File: config.mk
export PLATFORM = ihp-sg13g2
export DESIGN_NAME = div_pipe_param
export DESIGN_NICKNAME = d
export VERILOG_FILES = /design/src/rtl/div_pipe_param.sv
export SDC_FILE = /design/constraint.sdc
export NUM_CORES = 2
export LEC_CHECK = 0
export BUFFER_PORTS_ARGS = -buffer_cell sg13g2_buf_2
export CAP_MARGIN = 10
export CELL_PAD_IN_SITES_DETAIL_PLACEMENT = 0
export CELL_PAD_IN_SITES_GLOBAL_PLACEMENT = 1
export CORE_MARGIN = 22
export CORE_UTILIZATION = 50
export CTS_CLUSTER_SIZE = 5
export DETAILED_ROUTE_END_ITERATION = 7
export HOLD_SLACK_MARGIN = 0.02
export PLACE_DENSITY_LB_ADDON = 0.2
export REMOVE_ABC_BUFFERS = 1
export SKIP_CTS_REPAIR_TIMING = 1
export SYNTH_ARGS = -nofsm -noshare
export SYNTH_HDL_FRONTEND = slang
export SYNTH_SLANG_ARGS = --single-unit
export TNS_END_PERCENT = 10
File: constraint.sdc
create_clock -name clk -period 19.2 [get_ports clk]
set_input_delay 0.96 -clock clk [delete_from_list [all_inputs] [get_ports clk]]
set_output_delay 0.96 -clock clk [all_outputs]
set_load 0.005 [all_outputs]
File: src/rtl/div_pipe_param.sv
// Fully pipelined restoring divider for DIV/DIVU/REM/REMU with RISC-V divide-by-zero
// and overflow results; ITERS restoring steps per stage, STAGES = WIDTH/ITERS stages.
module div_pipe_param #(
    parameter int WIDTH = 32,
    parameter int ITERS = 4,
    parameter int TAG_W = 5
) (
    input  logic             clk,
    input  logic             rst,
    input  logic             stall,
    input  logic             i_valid,
    input  logic             i_signed,
    input  logic [TAG_W-1:0] i_tag,
    input  logic [WIDTH-1:0] i_dividend,
    input  logic [WIDTH-1:0] i_divisor,
    output logic             o_valid,
    output logic [TAG_W-1:0] o_tag,
    output logic [WIDTH-1:0] o_quotient,
    output logic [WIDTH-1:0] o_remainder,
    output logic             o_div_by_zero
);
    localparam int STAGES = WIDTH / ITERS;
    localparam int LAST   = STAGES - 1;

    // Operands are reduced to magnitudes; signs are carried alongside and re-applied at the end.
    logic             dvd_neg;
    logic             dvs_neg;
    logic [WIDTH-1:0] cond_dvd;
    logic [WIDTH-1:0] cond_dvs;
    logic             cond_dz;

    assign dvd_neg  = i_signed & i_dividend[WIDTH-1];
    assign dvs_neg  = i_signed & i_divisor[WIDTH-1];
    assign cond_dvd = dvd_neg ? -i_dividend : i_dividend;
    assign cond_dvs = dvs_neg ? -i_divisor : i_divisor;
    assign cond_dz  = (i_divisor == '0);

    logic [WIDTH-1:0] rem_reg  [STAGES];
    logic [WIDTH-1:0] quo_reg  [STAGES];
    logic [WIDTH-1:0] dvd_reg  [STAGES];
    logic [WIDTH-1:0] dvs_reg  [STAGES];
    logic [TAG_W-1:0] tag_reg  [STAGES];
    logic [STAGES-1:0] valid_reg;
    logic [STAGES-1:0] neg_q_reg;
    logic [STAGES-1:0] neg_r_reg;
    logic [STAGES-1:0] dz_reg;

    logic [WIDTH-1:0] rem_next [STAGES];
    logic [WIDTH-1:0] quo_next [STAGES];
    logic [WIDTH-1:0] dvd_next [STAGES];

    // One stage worth of restoring steps; the trial value keeps the carry bit (WIDTH+1 wide).
    function automatic void div_iters(
        input  logic [WIDTH-1:0] rem_in,
        input  logic [WIDTH-1:0] quo_in,
        input  logic [WIDTH-1:0] dvd_in,
        input  logic [WIDTH-1:0] dvs,
        output logic [WIDTH-1:0] rem_out,
        output logic [WIDTH-1:0] quo_out,
        output logic [WIDTH-1:0] dvd_out
    );
        logic [WIDTH:0] trial;
        rem_out = rem_in;
        quo_out = quo_in;
        dvd_out = dvd_in;
        for (int i = 0; i < ITERS; i++) begin
            trial = {rem_out, dvd_out[WIDTH-1]};
            if (trial >= {1'b0, dvs}) begin
                rem_out = WIDTH'(trial - {1'b0, dvs});
                quo_out = {quo_out[WIDTH-2:0], 1'b1};
            end else begin
                rem_out = trial[WIDTH-1:0];
                quo_out = {quo_out[WIDTH-2:0], 1'b0};
            end
            dvd_out = dvd_out << 1;
        end
    endfunction

    always_comb begin
        for (int s = 0; s < STAGES; s++) begin
            rem_next[s] = '0;
            quo_next[s] = '0;
            dvd_next[s] = '0;
        end
        div_iters('0, '0, cond_dvd, cond_dvs, rem_next[0], quo_next[0], dvd_next[0]);
        for (int s = 1; s < STAGES; s++) begin
            div_iters(rem_reg[s-1], quo_reg[s-1], dvd_reg[s-1], dvs_reg[s-1],
                      rem_next[s], quo_next[s], dvd_next[s]);
        end
    end

    // Reset wins over stall; a stalled edge freezes every stage, valid bits included.
    always_ff @(posedge clk) begin
        if (rst) begin
            for (int s = 0; s < STAGES; s++) begin
                rem_reg[s] <= '0;
                quo_reg[s] <= '0;
                dvd_reg[s] <= '0;
                dvs_reg[s] <= '0;
                tag_reg[s] <= '0;
            end
            valid_reg <= '0;
            neg_q_reg <= '0;
            neg_r_reg <= '0;
            dz_reg    <= '0;
        end else if (!stall) begin
            for (int s = 0; s < STAGES; s++) begin
                rem_reg[s] <= rem_next[s];
                quo_reg[s] <= quo_next[s];
                dvd_reg[s] <= dvd_next[s];
            end
            dvs_reg[0]   <= cond_dvs;
            tag_reg[0]   <= i_tag;
            valid_reg[0] <= i_valid;
            neg_q_reg[0] <= dvd_neg ^ dvs_neg;
            neg_r_reg[0] <= dvd_neg;
            dz_reg[0]    <= cond_dz;
            for (int s = 1; s < STAGES; s++) begin
                dvs_reg[s]   <= dvs_reg[s-1];
                tag_reg[s]   <= tag_reg[s-1];
                valid_reg[s] <= valid_reg[s-1];
                neg_q_reg[s] <= neg_q_reg[s-1];
                neg_r_reg[s] <= neg_r_reg[s-1];
                dz_reg[s]    <= dz_reg[s-1];
            end
        end
    end

    // Divide-by-zero keeps the all-ones quotient unsigned so DIV x/0 still returns -1.
    assign o_valid       = valid_reg[LAST];
    assign o_tag         = tag_reg[LAST];
    assign o_div_by_zero = dz_reg[LAST];
    assign o_quotient    = (neg_q_reg[LAST] && !dz_reg[LAST]) ? -quo_reg[LAST] : quo_reg[LAST];
    assign o_remainder   = neg_r_reg[LAST] ? -rem_reg[LAST] : rem_reg[LAST];

endmodule

Word-level counts from Yosys, hierarchy flattened. Memories as Yosys holds them, arrays and structs flattened. Index checks and enable logic that the tools add are counted.

Logic and storage cells: 236. Memories kept: 5. Flip-flop bits (word level): 32. Output and inout port bits: 71. Bits of input ports: 74. RAM bits: 1032.

Memories: dvs_reg (depth 8, bits a word 32, rd ports 7, clocked after Yosys merged registers in 0, write ports 8, line 41) `logic [WIDTH-1:0] dvs_reg [STAGES];`; quo_reg (depth 8, bits a word 32, rd ports 8, clocked after Yosys merged registers in 0, write ports 8, line 39) `logic [WIDTH-1:0] quo_reg [STAGES];`; rem_reg (depth 8, bits a word 32, rd ports 8, clocked after Yosys merged registers in 0, write ports 8, line 38) `logic [WIDTH-1:0] rem_reg [STAGES];`; dvd_reg (depth 8, bits a word 28, rd ports 7, clocked after Yosys merged registers in 0, write ports 8, line 40) `logic [WIDTH-1:0] dvd_reg [STAGES];`; tag_reg (depth 8, bits a word 5, rd ports 8, clocked after Yosys merged registers in 0, write ports 8, line 42) `logic [TAG_W-1:0] tag_reg [STAGES];`.

Mux-type cells: 113. $lt $le $gt $ge: 32. Reductions and logical operators: 3. Bitwise operators: 43. Add/sub/neg operators: 36.

Operators with widths (count): 2-to-1 mux 32 bit (60); >= comparator 33 x 32 -> 1 bit (31); subtractor 32 bit (31); 2-to-1 mux 28 bit (8); negator 32 bit (4); 2-to-1 mux 5 bit (8); bitwise OR 1 bit (40); 2-to-1 mux 1 bit (37); >= comparator 1 x 32 -> 1 bit (1); zero test 32 bit (1); subtractor 1 x 32 -> 32 bit (1); AND 1 bit (2); logical AND 1 bit (1); zero test 1 bit (1); bitwise XOR 1 bit (1).

Depth between registers and ports, before layout.
Depth after elaboration: 11. Gate-level depth with buffers: 91. Gate-level depth less buffers: 61.

Worst setup path after synthesis. Ideal clock, no wire load.

Path type: register -> register. Start: mem dvs_reg[3][0]. End: mem rem_reg[4][1], in the netlist rem_reg[1][1]. Arrival: 8.726 ns. Cell stages (with the launch flop): 87. Path slack: 10.351 ns. Buffers on the path: 25. Clock period less this slack: 8.849 ns. Data required time: 19.077 ns. Setup time: 0.123 ns. Cells stage by stage: dfrbpq_1 buf_8 nor2b_2 buf_4 a221oi_1 buf_4 a21o_2 buf_8 nand4_1 buf_8 nand3_1 buf_8 a221oi_1 buf_4 or3_1 buf_8 a22oi_1 xnor2_1 (+51 left out) a221oi_1 buf_4 o21ai_1 a22oi_1 nor3_1 o21ai_1 a221oi_1 o21ai_1 buf_4 a221oi_1 a21o_2 buf_8 buf_16 o21ai_1 nand4_1 xnor2_1 o21ai_1 nor2b_2.

RTL lines (line): start: declaration (41); end: declaration (38).

==> reports/results.tsv <==
metric	value	unit
synth_area_leaders	dfrbpq_1 20%, xnor2_1 10%, nand2_1 6.6%, a21oi_1 6.1%, nor2_1 5.2%	
gr-total-overflow	0	
synthTopCellsByCount	1753 x nand2_1, 1388 x nor2_1, 1368 x xnor2_1	
area_delta_synth_final	-0.216	%
cpMaxStageDelayCell	nand4_1	
netlist_area	0.194	mm²
timing.rr.start	dvs_reg[5][8]	
syn_avg_cell_area	11.9	µm²
synth_cells	16243	
ys_seq_area_frac	0.197	
clockBufferDepth	4	
powerDensity	77.9	mW/mm²
rsz0062_at_grt	false	
critPathMaxStageDelay	600	ps
period_share	0.706	
htree_levels	5	
fmax	73.8	MHz
diodes	0	
synthMuxAreaShare	0.0152	
synth_cell_type_count	47	
hold-path-cell-count	2	
leakage	12700	nW
drc	0	
grt_pass1_wl	711000	µm
status	finished with violations	
grt_max_degree	17	
r2r-end	rem_reg[1][72]	
numCtsBuffers	205	
metal4_length	30200	µm
hold_viol_final	0	
synth_comb_area_leader	simple AND/OR/NAND/NOR gates	
cp-end-kind	register	
portBuffers	144	
synth_top_area_frac	0.197	
drt-metal2-wl	245000	µm
clock_latency	490	ps
cts_tree	done	
drive_above_1_share	0.0378	
critPathRequiredTime	19490	ps
worstMarginPinSlew	985	ps
min_period	13550	ps
start_util	0.502	
violations	fanout limit	
cp.arrival	13840	ps
cts_root_buf	buf_16	
core_area	0.386	mm²
min_path_type	register to register	
die_y	666	µm
stdcell_count	16209	
synth_top_area_cell	dfrbpq_1	
skew	86.4	ps
hp-start	quo_reg[1][6]	
dpl.hpwl	390000	µm
tns	0	ps
vias	107839	
finalSetupViolCount	0	
nNetsFinal	16281	
track_usage	0.132	
synth_most_common_cell	nand2_1	
die_x	666	µm
synth_compound_area_frac	0.191	
viasPerCell	6.65	
clock-sinks	780	
critPathKind	register to register	
relSlewSlack	0.607	
synth-main-ff-cell	dfrbpq_1	
row_count	164	
dr.first_iter.drc_count	7313	
largest_reg_flops	228	
grt_pass1_vias	101464	
top_layer	Metal5	
io_pins	145	
drv_cap	0	
dieArea	0.444	mm²
drt_wl_total	471000	µm
hold_end	quo_reg[1][42]	
path_clk_slew	20	ps
crit_fanout	8	
tap-cell-count	0	
antenna_found_initial	2	
ys.warnings.count	1	
start_kind	register	
antenna_left	0	
r2r_setup_slack	5650	ps
drt_pass1_iterations	5	
yosys.area_share.simple	0.319	
routedWlPerCell	29.1	µm
ys_ff_latch	780	
drv_slew	0	
metal3WireLength	196000	µm
gp_congestion	0.538	
crit_path_frequent_cell	o21ai_1	
drv_fanout	1	
synth_xor_xnor_area_share	0.124	
num-fill-cells	24039	
r2r_cells	67	
dpl.cell_count	16000	
peakVddDrop	3.15	mV
[worst max path at each step]
stage	start	end	slack, ps	cells after the start
2_1_floorplan	dvs_reg[2][0]	rem_reg[0][97]	6560	61
3_3_place_gp	dvs_reg[5][8]	rem_reg[1][72]	5760	67
3_5_place_dp	dvs_reg[5][8]	rem_reg[1][72]	5680	67
4_1_cts	dvs_reg[5][8]	rem_reg[1][72]	5630	67
5_1_grt	dvs_reg[5][8]	rem_reg[1][70]	4300	67
6_report	dvs_reg[5][8]	rem_reg[1][72]	5650	67
[routing by layer]
| metal | global-route usage | vias to the layer above |
|---|---|---|
| Metal3 | 0.200 | 3589 |
| Metal4 | 0.00750 | 57 |
| Metal2 | 0.332 | 50299 |
| Metal5 | 0.000196 | - |
| Metal1 | - | 53894 |
[where the power goes]
group / internal, mW / switching (mW)
clock: 1.58 / 0.672
sequential: 2.40 / 0.100
combinational: 3.70 / 6.59
[worst max-delay path, delay by kind of cell, from the launching register on]
| kind | cells | cell delay (ps) |
|---|---|---|
| DFF | 1 | 220 |
| and+or+nand+nor | 19 | 4700 |
| muxes | 1 | 270 |
| xor gates and xnor gates | 4 | 730 |
| AOI/OAI and AO/OA | 34 | 5880 |
| buffers and inverters | 9 | 1610 |
[placed cells by master (no fill, tap or decap), drive strengths merged, types with 261 or more instances in the layout]
cell type,Yosys,final
nor2b,267,267
nand3,546,546
dfrbpq,780,780
nand2,1774,1774
a22oi,448,448
a21o,318,318
nor4,291,291
nor3,486,486
a21oi,1355,1355
a221oi,400,400
xnor2,1368,1368
inv,755,755
nor2,1409,1409
buf,2358,1545
and2,308,308
o21ai,1076,1076
nand2b,825,825
nand4,261,261
xor2,281,281
tiehi,1,780
[area by class of cell]
cell class / instances / area [µm²] / area share
repair buffers: 1336 / 9960 / 0.0515
inverters: 755 / 4190 / 0.0217
clock buffers: 209 / 9480 / 0.0491
multi-input cells: 12349 / 126000 / 0.651
tie cells: 780 / 5660 / 0.0293
flip-flops and latches: 780 / 38200 / 0.198
[stage by stage]
step / hold slack, ps / instance area (µm²) / setup WS [ps] / utilization / total power [mW]
global placement: 277 / 184000 / 5760 / 0.477 / 12.7
detailed placement: 282 / 184000 / 5680 / 0.477 / 12.7
global route: 87.7 / 193000 / 4300 / 0.501 / 16.2
finish: 266 / 193000 / 5650 / 0.501 / 15.1
floorplan: 263 / 174000 / 6560 / - / 9.89
CTS: 144 / 193000 / 5630 / 0.501 / 15.0
[cells by family (layout without fill, tap and decap cells)]
group           count (synthesis)  in the layout
flops                         780            780
compound gates               3597           3597
simple gates                 6944           6944
xor+xnor                     1649           1649
mux                           159            159
other cells                     1            780
buf+inv                      3113           2300
Power figures use the tool's default switching activity.
